### src/rtl/sprite_coord_scheduler_if.sv
// Handshake bundle between the sprite coordinate scheduler, the 4-way coordinate mux and the
// downstream draw/collision unit.
//   frame_start / slot_enable       : pass trigger and per-slot enables
//   coord_x_in / coord_y_in         : mux output coordinates
//   selector                        : mux select
//   out_valid / out_ready           : coordinate handshake carrying out_x, out_y, out_slot
//   busy / done / overrun           : pass status
// The slave modport is the scheduler; the master modport is its environment.
interface sprite_coord_scheduler_if #(
  parameter int unsigned X_W = 11,
  parameter int unsigned Y_W = 10
);
  logic           frame_start;
  logic [3:0]     slot_enable;
  logic [X_W-1:0] coord_x_in;
  logic [Y_W-1:0] coord_y_in;
  logic [1:0]     selector;
  logic           out_valid;
  logic           out_ready;
  logic [X_W-1:0] out_x;
  logic [Y_W-1:0] out_y;
  logic [1:0]     out_slot;
  logic           busy;
  logic           done;
  logic           overrun;

  modport master (
    output frame_start, slot_enable, coord_x_in, coord_y_in, out_ready,
    input  selector, out_valid, out_x, out_y, out_slot, busy, done, overrun
  );

  modport slave (
    input  frame_start, slot_enable, coord_x_in, coord_y_in, out_ready,
    output selector, out_valid, out_x, out_y, out_slot, busy, done, overrun
  );
endinterface

### src/rtl/sprite_coord_scheduler.sv
// Once per frame, walks the enabled sprite slots (0 to 3) of a 4-way coordinate mux: drives
// the mux selector, waits SETTLE_CYCLES for the mux to settle, samples X/Y and offers them
// downstream over a valid/ready handshake.
//   clk_i : clock, rising edge
//   rst_i : asynchronous active-high reset
//   bus   : slave side of sprite_coord_scheduler_if (trigger, mux, handshake, status)
module sprite_coord_scheduler #(
  parameter int unsigned SETTLE_CYCLES = 1,
  parameter int unsigned X_W           = 11,
  parameter int unsigned Y_W           = 10
) (
  input  logic                     clk_i,
  input  logic                     rst_i,
  sprite_coord_scheduler_if.slave  bus
);

  typedef enum logic [2:0] {StIdle, StSelect, StSettle, StOffer, StDone} state_e;

  localparam logic [3:0] SettleInit = 4'(SETTLE_CYCLES);

  state_e         state_q;
  logic [3:0]     mask_q;
  logic [3:0]     cnt_q;
  logic [1:0]     selector_q;
  logic [1:0]     out_slot_q;
  logic           out_valid_q;
  logic [X_W-1:0] out_x_q;
  logic [Y_W-1:0] out_y_q;
  logic           busy_q;
  logic           done_q;
  logic           overrun_q;

  logic [1:0]     first_idx;
  logic [3:0]     mask_clr;

  // Lowest set bit of the remaining mask gives ascending slot order.
  always_comb begin
    first_idx = 2'd3;
    if (mask_q[0])      first_idx = 2'd0;
    else if (mask_q[1]) first_idx = 2'd1;
    else if (mask_q[2]) first_idx = 2'd2;
  end

  assign mask_clr = mask_q & ~(4'b0001 << out_slot_q);

  always_ff @(posedge clk_i or posedge rst_i) begin
    if (rst_i) begin
      state_q     <= StIdle;
      mask_q      <= 4'd0;
      cnt_q       <= 4'd0;
      selector_q  <= 2'd0;
      out_slot_q  <= 2'd0;
      out_valid_q <= 1'b0;
      out_x_q     <= '0;
      out_y_q     <= '0;
      busy_q      <= 1'b0;
      done_q      <= 1'b0;
      overrun_q   <= 1'b0;
    end else begin
      done_q <= 1'b0;
      if (bus.frame_start && (state_q != StIdle)) begin
        overrun_q <= 1'b1;
      end
      unique case (state_q)
        StIdle: begin
          if (bus.frame_start) begin
            mask_q <= bus.slot_enable;
            busy_q <= 1'b1;
            if (|bus.slot_enable) begin
              state_q <= StSelect;
            end else begin
              state_q <= StDone;
              done_q  <= 1'b1;
            end
          end
        end
        StSelect: begin
          selector_q <= first_idx;
          out_slot_q <= first_idx;
          cnt_q      <= SettleInit;
          state_q    <= StSettle;
        end
        StSettle: begin
          cnt_q <= cnt_q - 4'd1;
          // <= rather than == so an out-of-range SETTLE_CYCLES of 0 cannot wedge the pass.
          if (cnt_q <= 4'd1) begin
            out_x_q     <= bus.coord_x_in;
            out_y_q     <= bus.coord_y_in;
            out_valid_q <= 1'b1;
            state_q     <= StOffer;
          end
        end
        StOffer: begin
          if (out_valid_q && bus.out_ready) begin
            out_valid_q <= 1'b0;
            mask_q      <= mask_clr;
            if (|mask_clr) begin
              state_q <= StSelect;
            end else begin
              state_q <= StDone;
              done_q  <= 1'b1;
            end
          end
        end
        StDone: begin
          state_q <= StIdle;
          busy_q  <= 1'b0;
        end
        default: begin
          state_q <= StIdle;
          busy_q  <= 1'b0;
        end
      endcase
    end
  end

  assign bus.selector  = selector_q;
  assign bus.out_slot  = out_slot_q;
  assign bus.out_valid = out_valid_q;
  assign bus.out_x     = out_x_q;
  assign bus.out_y     = out_y_q;
  assign bus.busy      = busy_q;
  assign bus.done      = done_q;
  assign bus.overrun   = overrun_q;

endmodule
### src/flat_wrapper.sv
// flat-port wrapper written by rule: the top's interface ports become plain ports
module sprite_coord_scheduler_flat 
#(
  parameter int unsigned SETTLE_CYCLES = 1,
  parameter int unsigned X_W           = 11,
  parameter int unsigned Y_W           = 10
)
  (clk_i, rst_i, bus_frame_start, bus_slot_enable, bus_coord_x_in, bus_coord_y_in, bus_out_ready, bus_selector, bus_out_valid, bus_out_x, bus_out_y, bus_out_slot, bus_busy, bus_done, bus_overrun);
  sprite_coord_scheduler_if #(.X_W(X_W), .Y_W(Y_W)) bus_i ();
  input  logic clk_i;
  input  logic rst_i;
  input wire logic [$bits(bus_i.frame_start)-1:0] bus_frame_start;
  input wire logic [$bits(bus_i.slot_enable)-1:0] bus_slot_enable;
  input wire logic [$bits(bus_i.coord_x_in)-1:0] bus_coord_x_in;
  input wire logic [$bits(bus_i.coord_y_in)-1:0] bus_coord_y_in;
  input wire logic [$bits(bus_i.out_ready)-1:0] bus_out_ready;
  output wire logic [$bits(bus_i.selector)-1:0] bus_selector;
  output wire logic [$bits(bus_i.out_valid)-1:0] bus_out_valid;
  output wire logic [$bits(bus_i.out_x)-1:0] bus_out_x;
  output wire logic [$bits(bus_i.out_y)-1:0] bus_out_y;
  output wire logic [$bits(bus_i.out_slot)-1:0] bus_out_slot;
  output wire logic [$bits(bus_i.busy)-1:0] bus_busy;
  output wire logic [$bits(bus_i.done)-1:0] bus_done;
  output wire logic [$bits(bus_i.overrun)-1:0] bus_overrun;
  assign bus_i.frame_start = bus_frame_start;
  assign bus_i.slot_enable = bus_slot_enable;
  assign bus_i.coord_x_in = bus_coord_x_in;
  assign bus_i.coord_y_in = bus_coord_y_in;
  assign bus_i.out_ready = bus_out_ready;
  assign bus_selector = bus_i.selector;
  assign bus_out_valid = bus_i.out_valid;
  assign bus_out_x = bus_i.out_x;
  assign bus_out_y = bus_i.out_y;
  assign bus_out_slot = bus_i.out_slot;
  assign bus_busy = bus_i.busy;
  assign bus_done = bus_i.done;
  assign bus_overrun = bus_i.overrun;
  sprite_coord_scheduler #(.SETTLE_CYCLES(SETTLE_CYCLES), .X_W(X_W), .Y_W(Y_W)) u_core (.clk_i(clk_i), .rst_i(rst_i), .bus(bus_i));
endmodule
### config.mk
export PLATFORM = asap7
export DESIGN_NAME = sprite_coord_scheduler_flat
export DESIGN_NICKNAME = d
export VERILOG_FILES = /design/src/rtl/sprite_coord_scheduler_if.sv /design/src/rtl/sprite_coord_scheduler.sv /design/src/flat_wrapper.sv
export SDC_FILE = /design/constraint.sdc
export NUM_CORES = 1
export LEC_CHECK = 0
export BUFFER_PORTS_ARGS = -buffer_cell BUFx2_ASAP7_75t_R
export CORE_ASPECT_RATIO = 0.7
export CORE_MARGIN = 0.5
export CORE_UTILIZATION = 58
export CORNER = BC
export DETAILED_ROUTE_END_ITERATION = 7
export GPL_ROUTABILITY_DRIVEN = 0
export PLACE_DENSITY = 0.87
export SYNTH_ARGS = -nofsm -noshare
export SYNTH_HDL_FRONTEND = slang
export SYNTH_SLANG_ARGS = --single-unit
### constraint.sdc
# times in ps, capacitances in fF
create_clock -name clk_i -period 370 [get_ports clk_i]
set_input_delay 18.5 -clock clk_i [delete_from_list [all_inputs] [get_ports clk_i]]
set_output_delay 18.5 -clock clk_i [all_outputs]
set_load 3 [all_outputs]
[After elaboration in Yosys (flattened, before gate mapping)]
Cells that the tools add are included.
Operators by class
  add/sub/neg operators: 1
  order comparisons: 1
  equality and inequality tests: 6
  shift operators: 1
  muxes and demuxes: 23
  bitwise logic cells: 3
  reduce and logical (&&, ||, !) cells: 15
Operator list (number)
  $pmux 4 s2: 2
  $mux 3: 5
  $pmux 3 s4: 1
  $reduce_and 3->1: 3
  $mux 1: 8
  $mux 4: 2
  $reduce_or 4->1: 2
  $eq 3x2->1 const B: 2
  $pmux 1 s2: 3
  $reduce_bool 2->1: 3
  $and 4x4->4: 1
  $le 4x1->1 const B: 1
  $mux 2: 2
  $ne 2x1->1 const B: 2
  $not 4->4: 1
  $reduce_and 2->1: 2
  $shl 1x2->4 const A: 1
  $sub 4x1->4 const B: 1
  $eq 3x1->1 const B: 1
  $logic_not 3->1: 1
  $reduce_bool 3->1: 1
  $reduce_or 3->1: 1
  $logic_and 1x1->1: 2
  $ne 2x2->1 const B: 1
  $not 1->1: 1
Storage, ports and cells
  flip-flop bits (word level): 38
  input port bits: 29
  output and inout port bits: 29
  logic and storage cells: 60

[Depth between registers and ports, before layout]
Gate-level depths: netlist of run 1.
  depth after elaboration: 7
  mapped depth: 5
  depth with buffers taken out: 4

[Worst setup path before layout of run 1]
Ideal clock, no wire load.
  path kind: register -> register
  start point: register u_core.state_q[1]
  end point: register u_core.mask_q[1]
  setup time: 14.8 ps
  arrival: 149.3 ps
  data required time: 355.2 ps
  path slack: 205.9 ps
  cell stages (with the launch flop): 5
  period minus slack after synthesis: 164.1 ps
  cells stage by stage: DFFASRHQNx1 INVx5 AND3x4 AO221x2 AO221x2
Between the ends
  cells in the longest elaborated chain, start to end: 3
  elaborated cells between the ends (all ways): 7
  classes of those cells: 3 x eq/ne; 1 x mux; 3 x reduce/logical
RTL lines
  start, declared: line sprite_coord_scheduler.sv:21  | state_e state_q;
  start signal, assigned: line sprite_coord_scheduler.sv:48  | state_q <= StIdle;
  start signal, assigned: line sprite_coord_scheduler.sv:70  | state_q <= StSelect;
  start signal, assigned: line sprite_coord_scheduler.sv:72  | state_q <= StDone;
  $eq 3x2->1 / $logic_not 3->1 (equally long branches): line sprite_coord_scheduler.sv:64  | unique case (state_q)
  $ne 2x1->1 (no line) (tied with other cells)
  $reduce_and 3->1 (no line)
  end signal, assigned: line sprite_coord_scheduler.sv:67  | mask_q <= bus.slot_enable;
  end signal, assigned: line sprite_coord_scheduler.sv:96  | mask_q <= mask_clr;
  end, declared: line sprite_coord_scheduler.sv:22  | logic [3:0] mask_q;
Parallel ways exist; a longest one is shown, timed or not.
A chain may end at the register's enable or synchronous reset.

[Worst setup path after layout of run 1]
  start point: register u_core.state_q[0]
  end point: register u_core.out_x_q[4], in the netlist u_core.bus.out_x[4]
Between the ends
  cells in the longest elaborated chain, start to end: 2
RTL lines
  $eq 3x2->1: line sprite_coord_scheduler.sv:64
  $reduce_and 2->1 (no line)
  end signal, assigned: line sprite_coord_scheduler.sv:87  | out_x_q <= bus.coord_x_in;
  end, declared: line sprite_coord_scheduler.sv:27  | logic [X_W-1:0] out_x_q;
Every way passes these cells.

==> flow_summary.ini, run 1 <==
[pwr]
switching_power_mw = 0.3810
pwr-share-clk = 0.081
seq_power_share = 0.364
comb_power_share = 0.555
p_total_mw = 0.9387
p_int_mw = 0.5578
peakVddDrop_uv = 8103
power_density_nw_per_um2 = 25330
p_leak_nw = 17.82
switching_share = 0.4058

[clock_network]
cts_setup_buffers = 0
htree_num_levels = 2
numCtsBuffers = 5
cts.sinks = 38
cts_buffer_depth = 2
clock_latency_ps = 38
cts.clk_slew.worst_paths_ps = 23
cts_tree = built
cts_root_buf = BUFx2
hold_buffers = 24
cts_resized = 0

[finish]
drive_above_1_share = 0.4437
design_area_um2 = 37.06
antennaDiodeCount = 0
num-nets-final = 341
area_growth_pct = 30.49

[global_route]
grt_max_degree = 44
grt_use_total = 0.1034
gr-total-overflow = 0
grt_pass1_vias = 1989
grt_pass1_wl_um = 865

[yosys]
syn-instance-count = 195
async_reset_ff_frac = 1.000
synth_top_area_cell = DFFASRHQNx1
synth_area_per_cell_um2 = 0.1457
yosys_warnings = 1
ys_top_cells_by_area = DFFASRHQNx1, OA21x2, NAND2x1
synth_cell_types = 31
syn-cell-area_um2 = 28.40
yosys.area.top_type_share = 0.5072
ys.flop_type = DFFASRHQNx1
yosysSeqAreaShare = 0.5072
ys_ff_latch = 38

[timing]
finalHoldViolations = 0
slew_headroom = 0.2729
rsz0062_at_grt = no
fmax_mhz = 4739
setup_ws_ps = 159.0
min_period_ps = 211.0
setup_viol_count_final = 0
drv_slew = 0
worstMarginPinSlew_ps = 232.7
finClkSkew_ps = 3.637
tns_ps = 0
finalCritPeriodShare = 0.5704

[run]
maxCapViolations = 0

[worst_setup_path]
critPathMaxFanout = 43
crit_type = register to register
critical-path-slowest-cell = DFFASRHQNx1
worstPathCellList = AND2x2 > NAND3x2 > OA21x2
slowest_delay_ps = 63
worstPathArrival_ps = 235
worst-endpoint-required_ps = 394
end_kind = register
critical_path.startpoint_type = register

[floorplan]
die_h_um = 6.854
core-area_um2 = 47.15
initial_core_util = 0.6023
die_width_um = 9.363
io_pins = 58
dieArea_um2 = 64.17
placementRows = 21

[route]
vias = 2149
wl_m3_um = 230
m4_length_um = 61
wire_per_inst_um = 1.459
drc = 0
vias_per_cell = 6.088
drtPass1Iterations = 3
drtIter0Drc = 41
wl_m2_um = 197
drtAntennaViolNets = 0
wl_um = 515

[placed_design]
dpl-instance-area_um2 = 34.77
portBuffers = 57
place_ws_ps = 170.8
post-dp-hpwl_um = 380.9

[status]
outcome = finished clean

[hold_path]
hold_path_class = input port to register
-- cells in the mapped netlist, types with 2 or more instances --
cell type	n
NAND2x1	27
AO221x2	3
INVx1	34
AND5x1	2
BUFx3	3
AOI21x1	3
AND2x2	8
OR4x2	2
AO21x1	8
INVx2	3
OAI21x1	3
OA21x2	25
DFFASRHQNx1	38
OA211x2	3
AND3x1	7
BUFx2	5
NOR2x1	4
AO32x1	4
-- final timing paths --
| check | startpoint | cells after the start | slack, ps | endpoint |
|---|---|---|---|---|
| max | u_core.state_q[0]$_DFFE_PP0P_ | 3 | 159 | u_core.bus.out_x[4]$_DFFE_PP0P_ |
| min | bus_out_ready | 4 | 2 | u_core.state_q[1]$_DFFE_PP0P_ |
| max reg2reg | u_core.state_q[0]$_DFFE_PP0P_ | 3 | 159 | u_core.bus.out_x[4]$_DFFE_PP0P_ |
| min reg2reg | u_core.bus.overrun$_DFFE_PP0P_ | 1 | 37 | u_core.bus.overrun$_DFFE_PP0P_ |
| max in group asynchronous | rst_i | 2 | 296 | u_core.bus.out_y[5]$_DFFE_PP0P_ |
| min in group asynchronous | rst_i | 2 | 34 | u_core.bus.out_x[5]$_DFFE_PP0P_ |
-- registers in the layout, summed over array words and instances (netlist names) --
register / count
u_core.bus.overrun: 1
u_core.bus.out_y: 10
u_core.mask_q: 4
u_core.bus.out_x: 11
u_core.state_q: 3
u_core.cnt_q: 4
u_core.bus.out_valid: 1
u_core.bus.selector: 2
u_core.bus.done: 1
u_core.bus.busy: 1
-- cell families (layout without fill, tap and decap cells) --
family          after synthesis  count (layout)  synth area share
compound gates               53              53            0.2120
simple gates                 57              57            0.1951
flops                        38              38            0.5072
other cells                   1              38          0.001540
buf+inv                      46             125           0.08419
-- power by group through the flow --
stage / Combinational (mW) / Sequential (mW) / Clock, mW
after floorplan: 0.439 / 0.329 / 0
after global placement: 0.508 / 0.343 / 0
after detailed placement: 0.514 / 0.345 / 0
after CTS: 0.521 / 0.341 / 0.0765
after global routing: 0.543 / 0.346 / 0.0801
final: 0.521 / 0.341 / 0.0761
-- cells in the final DEF (no fill, tap or decap) --
master / count
BUFx2: 86
DFFASRHQNx1: 38
TIEHIx1: 38
INVx1: 34
NAND2x1: 27
OA21x2: 25
AND2x2: 8
AO21x1: 8
AND3x1: 7
NOR2x1: 4
AO32x1: 4
INVx2: 3
AOI21x1: 3
OAI21x1: 3
OA211x2: 3
AO221x2: 3
OR4x2: 2
AND5x1: 2
INVx5: 1
NAND3x2: 1
OR4x1: 1
AO211x2: 1
AND3x4: 1
OR3x1: 1
OR2x4: 1
OR2x2: 1
NOR3x1: 1
AO31x2: 1
AOI211x1: 1
AO22x1: 1
BUFx8: 1
-- per-stage QoR --
step / instances / hold WS (ps) / util
after floorplan: 232 / 23.04 / -
after global placement: 323 / 34.82 / 0.7375
after detailed placement: 323 / 35.03 / 0.7375
after CTS: 353 / 0.9289 / 0.7860
after global routing: 353 / 1.504 / 0.7860
final: 353 / 1.699 / 0.7860
-- metal layers --
layer,part of all wire,global-route usage
M3,0.45,0.1820
M6,0,0
M4,0.12,0.03183
M2,0.38,0.2605
M7,0,0
M5,0.049,0.04470
-- critical path: cells and delay by family (launching register included) --
family	cells	cell delay, ps
AND/OR/NAND/NOR	2	87
flip-flops	1	63
AO/OA/AOI/OAI	1	32
-- area by class of cell --
class	instances	area [um^2]
tie	38	1.662
clock buffer	6	0.5395
timing repair buffer	81	5.905
multi-input combinational	110	11.56
inverter	38	1.764
fill	254	10.09
sequential	38	14.41
tap	42	1.225
No activity file was read; power rests on OpenSTA's default activity.
==> run 2, diff against run 1 <==
Settings changed: CORE_UTILIZATION 58 to 53, PLACE_DENSITY 0.87 to 0.81.
Clock period 370 ps to 210 ps, I/O delays scaled along.
==> flow_summary.ini, run 2 (synthesized netlist as in run 1, its figures left out) <==
[placed_design]
dpl-instance-area_um2 = 35.24
numPlacedInstances = 329
place_ws_ps = 35.19
portBuffers = 57
post-dp-hpwl_um = 385.8

[clock_network]
htree_num_levels = 2
cts_buffer_depth = 2
cts_tree = built
cts.sinks = 38
cts_root_buf = BUFx2
cts_setup_buffers = 0
cts.clk_slew.worst_paths_ps = 25
clock_latency_ps = 38
numCtsBuffers = 5

[global_route]
grt_use_m3 = 0.1952
m2_usage = 0.2435
grt_use_total = 0.1026
grt-busiest-layer = M2
gr-total-overflow = 0
m4_usage = 0.03302
grt_max_degree = 39
grt_pass1_wl_um = 906
grt_pass1_vias = 2073

[floorplan]
io_pins = 58
die_h_um = 7.124
initial_core_util = 0.5500
core-area_um2 = 51.64
die_width_um = 9.749
dieArea_um2 = 69.45
placementRows = 22

[finish]
largest_register_ffs = 11
mostFrequentLayoutCell = BUFx2
finalNonFillerCells = 387
final_cell_mix = BUFx2, DFFASRHQNx1, TIEHIx1, INVx1, NAND2x1
num-nets-final = 371
antennaDiodeCount = 0
drive_above_1_share = 0.4956
design_area_um2 = 39.47
fillers = 251
final_util = 0.7643
area_growth_pct = 38.96

[route]
wire_per_inst_um = 1.398
drtIter0Drc = 40
vias_per_cell = 5.866
vias = 2270
wl_um = 541
drtPass1Iterations = 3
drtAntennaViolNets = 0
drc = 0

[pwr]
peakVddDrop_uv = 13860
p_total_mw = 1.676
power_density_nw_per_um2 = 42460
p_leak_nw = 19.51

[worst_setup_path]
rr_worst_depth = 5
critPathMaxFanout = 21
slowest_delay_ps = 62
worst-endpoint-required_ps = 237
end_kind = register
worstReg2RegEnd = u_core.bus.out_y[7]$_DFFE_PP0P_
worstPathCellList = AND2x2 > NAND3x2 > BUFx6f > NAND2x1 > OA21x2
critical-path-slowest-cell = DFFASRHQNx1
rrSetupSlack_ps = 30
r2r_start = u_core.state_q[0]$_DFFE_PP0P_
crit_type = register to register
worstPathArrival_ps = 207
critical_path.startpoint_type = register

[timing]
worstMarginPinSlew_ps = 91.93
setup_ws_ps = 29.54
rsz0062_at_grt = no
finalCritPeriodShare = 0.8593
fin_hold_ws_ps = 2.669
fmax_mhz = 5541
min_period_ps = 180.5
setup_viol_count_final = 0
drv_slew = 0
slew_headroom = 0.7127
finalHoldViolations = 0
finClkSkew_ps = 3.759
tns_ps = 0

[hold_path]
hold_start = bus_slot_enable[2]
min_to = u_core.mask_q[2]$_DFFE_PP0P_
hold_path_class = input port to register
hold_depth = 3

[status]
outcome = finished clean

[run]
maxCapViolations = 0
==> run 2: cell count changes in the layout (fill, tap and decap cells not counted), sizes merged <==
cell,change
BUF,+31
INV,+1
==> run 2: what timing repair did <==
action | 4_1_cts | 5_1_grt
hold buffers | 49 | 1
hold endpoints to repair | 67 | 2
gates resized for setup | 0 | 0
==> run 2: worst max-delay path by stage <==
stage | from | end | slack (ps) | cells after the start
after floorplan | u_core.state_q[1]$_DFFE_PP0P_ | u_core.mask_q[1]$_DFFE_PP0P_ | 46 | 4
after global placement | u_core.state_q[0]$_DFFE_PP0P_ | u_core.bus.out_x[1]$_DFFE_PP0P_ | 38 | 4
after detailed placement | u_core.state_q[0]$_DFFE_PP0P_ | u_core.bus.out_x[1]$_DFFE_PP0P_ | 35 | 4
after CTS | u_core.state_q[0]$_DFFE_PP0P_ | u_core.bus.out_x[1]$_DFFE_PP0P_ | 31 | 4
after global routing | u_core.state_q[0]$_DFFE_PP0P_ | u_core.bus.out_y[1]$_DFFE_PP0P_ | 24 | 4
final | u_core.state_q[0]$_DFFE_PP0P_ | u_core.bus.out_y[7]$_DFFE_PP0P_ | 30 | 5
==> run 2: final cells by class <==
class | instances | area, um^2 | area share
Tie cell | 38 | 1.662 | 0.04211
Clock buffer | 7 | 0.5103 | 0.01293
Tap cell | 44 | 1.283 | 0.03251
Sequential cell | 38 | 14.41 | 0.3650
Timing Repair Buffer | 111 | 8.209 | 0.2080
Inverter | 38 | 1.764 | 0.04470
Clock inverter | 1 | 0.07290 | 0.001847
Multi-Input combinational cell | 110 | 11.56 | 0.2929
==> run 2: metal layers <==
layer,vias up,wire [um]
M2,1175,205
M4,39,53
M1,889,-
M5,0,20
M6,0,0
M7,-,0
M3,167,260
==> run 2: worst max-delay path, delay by kind of cell (launching register included) <==
family	cells	cell delay (ps)
flip-flops	1	62
buffers and inverters	1	25
AND/OR/NAND/NOR	3	56
AO/OA/AOI/OAI	1	17
==> run 2: power by group <==
group	switching [mW]	leakage, nW	internal, mW	total (mW)
Clock	0.0872	0.353	0.0468	0.134
Sequential	0.134	4.54	0.464	0.598
Combinational	0.465	14.6	0.479	0.944
Total	0.686	19.5	0.989	1.68
==> run 3, diff against run 2 <==
Settings changed: CORE_MARGIN 0.5 to 2, CORE_UTILIZATION 53 to 48, PLACE_DENSITY 0.81 to 0.77.
Clock period 210 ps to 158 ps, I/O delays scaled along.
==> flow_summary.ini, run 3 (synthesized netlist as in run 1, its figures left out) <==
[worst_setup_path]
worstPathCellList = AND2x2 > NAND3x2 > BUFx6f > NAND2x1 > OA21x2
rr_worst_depth = 5
crit_type = register to register
worst-endpoint-required_ps = 185
worstReg2RegEnd = u_core.bus.out_x[10]$_DFFE_PP0P_
r2r_start = u_core.state_q[2]$_DFFE_PP0P_
slowest_delay_ps = 60
rrSetupSlack_ps = -4
end_kind = register
worstPathArrival_ps = 189
critical-path-slowest-cell = DFFASRHQNx1
critPathMaxFanout = 8
critical_path.startpoint_type = register
cp_top_family = flip-flops
crit_buf_inv = 1

[placed_design]
portBuffers = 57
place_ws_ps = -5.323
post-dp-hpwl_um = 481.3
dpl-instance-area_um2 = 36.99
numPlacedInstances = 349

[global_route]
grt_use_m3 = 0.1157
grt_pass1_wl_mm = 1.079
gr-total-overflow = 0
grt-busiest-layer = M2
grt_max_degree = 39
m2_usage = 0.1254
m4_usage = 0.02687
grt_use_total = 0.05986
grt_pass1_vias = 2241

[pwr]
pwr-share-clk = 0.096
switching_power_mw = 0.9863
comb_power_share = 0.598
seq_power_share = 0.306
p_int_mw = 1.523
power_density_nw_per_um2 = 58730
peakVddDrop_uv = 21530
p_total_mw = 2.509
switching_share = 0.3931
p_leak_nw = 22.79

[finish]
finalNonFillerCells = 416
largest_register_ffs = 11
area_growth_pct = 50.41
final_util = 0.7538
drive_above_1_share = 0.5541
antennaDiodeCount = 0
final_cell_mix = BUFx2, DFFASRHQNx1, TIEHIx1, INVx1, OA21x2
num-nets-final = 398
design_area_um2 = 42.72
mostFrequentLayoutCell = BUFx2

[clock_network]
cts.clk_slew.worst_paths_ps = 24
numCtsBuffers = 5
htree_num_levels = 2
cts.sinks = 38
cts_tree = built
clock_latency_ps = 39
cts_buffer_depth = 2
cts_root_buf = BUFx2

[floorplan]
dieArea_um2 = 137.7
placementRows = 23
io_pins = 58
initial_core_util = 0.5012
die_width_um = 13.19
die_h_um = 10.44
core-area_um2 = 56.67

[status]
outcome = finished with violations
failed_checks = setup timing

[hold_path]
hold_path_class = input port to asynchronous set/reset pin

[timing]
worstMarginPinSlew_ps = 95.42
finClkSkew_ps = 2.775
min_period_ps = 161.6
slew_headroom = 0.7018
setup_viol_count_final = 24
finalCritPeriodShare = 1.023
finalHoldViolations = 0
drv_slew = 0
fmax_mhz = 6189
setup_ws_ps = -3.588
rsz0062_at_grt = yes

[route]
vias = 2454
drtPass1Iterations = 3
drtAntennaViolNets = 0
wl_um = 699
drc = 0
drtIter0Drc = 89
vias_per_cell = 5.899
wire_per_inst_um = 1.680

[run]
maxCapViolations = 0
## run 3: cell count changes in the layout (fill, tap and decap cells not counted), sizes merged
cell	before	now
BUF	118	146
INV	39	38
## run 3: area by class of cell
class,count,area [um^2]
Tie cell,38,1.662
Inverter,38,1.779
Multi-Input combinational cell,110,12.01
Sequential cell,38,14.41
Tap cell,46,1.341
Timing Repair Buffer,138,10.67
Clock buffer,8,0.8456
Fill cell,255,13.95
## run 3: metrics by stage
stage | hold WS (ps) | setup TNS [ps]
after CTS | 2.107 | -1.333
final | 0.1176 | -44.42
after floorplan | 12.44 | -12.26
after detailed placement | 24.39 | -12.35
after global routing | 1.363 | -155.7
after global placement | 24.28 | -6.794
## run 3: worst reg2reg max path: stages, from the launching register on
cell         delay [ps]
DFFASRHQNx1          60
AND2x2               26
NAND3x2              13
BUFx6f               22
NAND2x1              12
OA21x2               17
## run 3: worst max-delay path by stage
stage,startpoint,endpoint,cells past startpoint
global placement,u_core.state_q[1]$_DFFE_PP0P_,u_core.state_q[1]$_DFFE_PP0P_,4
global route,u_core.state_q[2]$_DFFE_PP0P_,u_core.bus.out_y[0]$_DFFE_PP0P_,5
floorplan,u_core.state_q[1]$_DFFE_PP0P_,u_core.mask_q[1]$_DFFE_PP0P_,4
detailed placement,u_core.state_q[1]$_DFFE_PP0P_,u_core.state_q[1]$_DFFE_PP0P_,4
CTS,u_core.state_q[1]$_DFFE_PP0P_,u_core.mask_q[2]$_DFFE_PP0P_,5
finish,u_core.state_q[2]$_DFFE_PP0P_,u_core.bus.out_x[10]$_DFFE_PP0P_,5
## run 3: metal layers
metal | vias up | routed length (um)
M7 | - | 0
M6 | 0 | 0
M5 | 0 | 34
M4 | 41 | 69
M3 | 178 | 335
M2 | 1292 | 260
M1 | 943 | -
## run 3: power groups by stage
| stage | logic (mW) | clock network [mW] | registers [mW] |
|---|---|---|---|
| 5_1_grt | 1.56 | 0.252 | 0.778 |
| 4_1_cts | 1.45 | 0.242 | 0.759 |
| 3_3_place_gp | 1.38 | 0 | 0.775 |
| 3_5_place_dp | 1.39 | 0 | 0.777 |
| 6_report | 1.50 | 0.241 | 0.767 |
| 2_1_floorplan | 1.03 | 0 | 0.772 |
## run 3: what timing repair did
item | in CTS | in global routing
hold buffers | 53 | 0
gates cloned | 0 | 1
pin swaps | 0 | 4
endpoints found under the setup margin | 10 | 29
setup buffers | 2 | 3
gates resized for setup | 3 | 8
endpoints found under the hold margin | 67 | 0
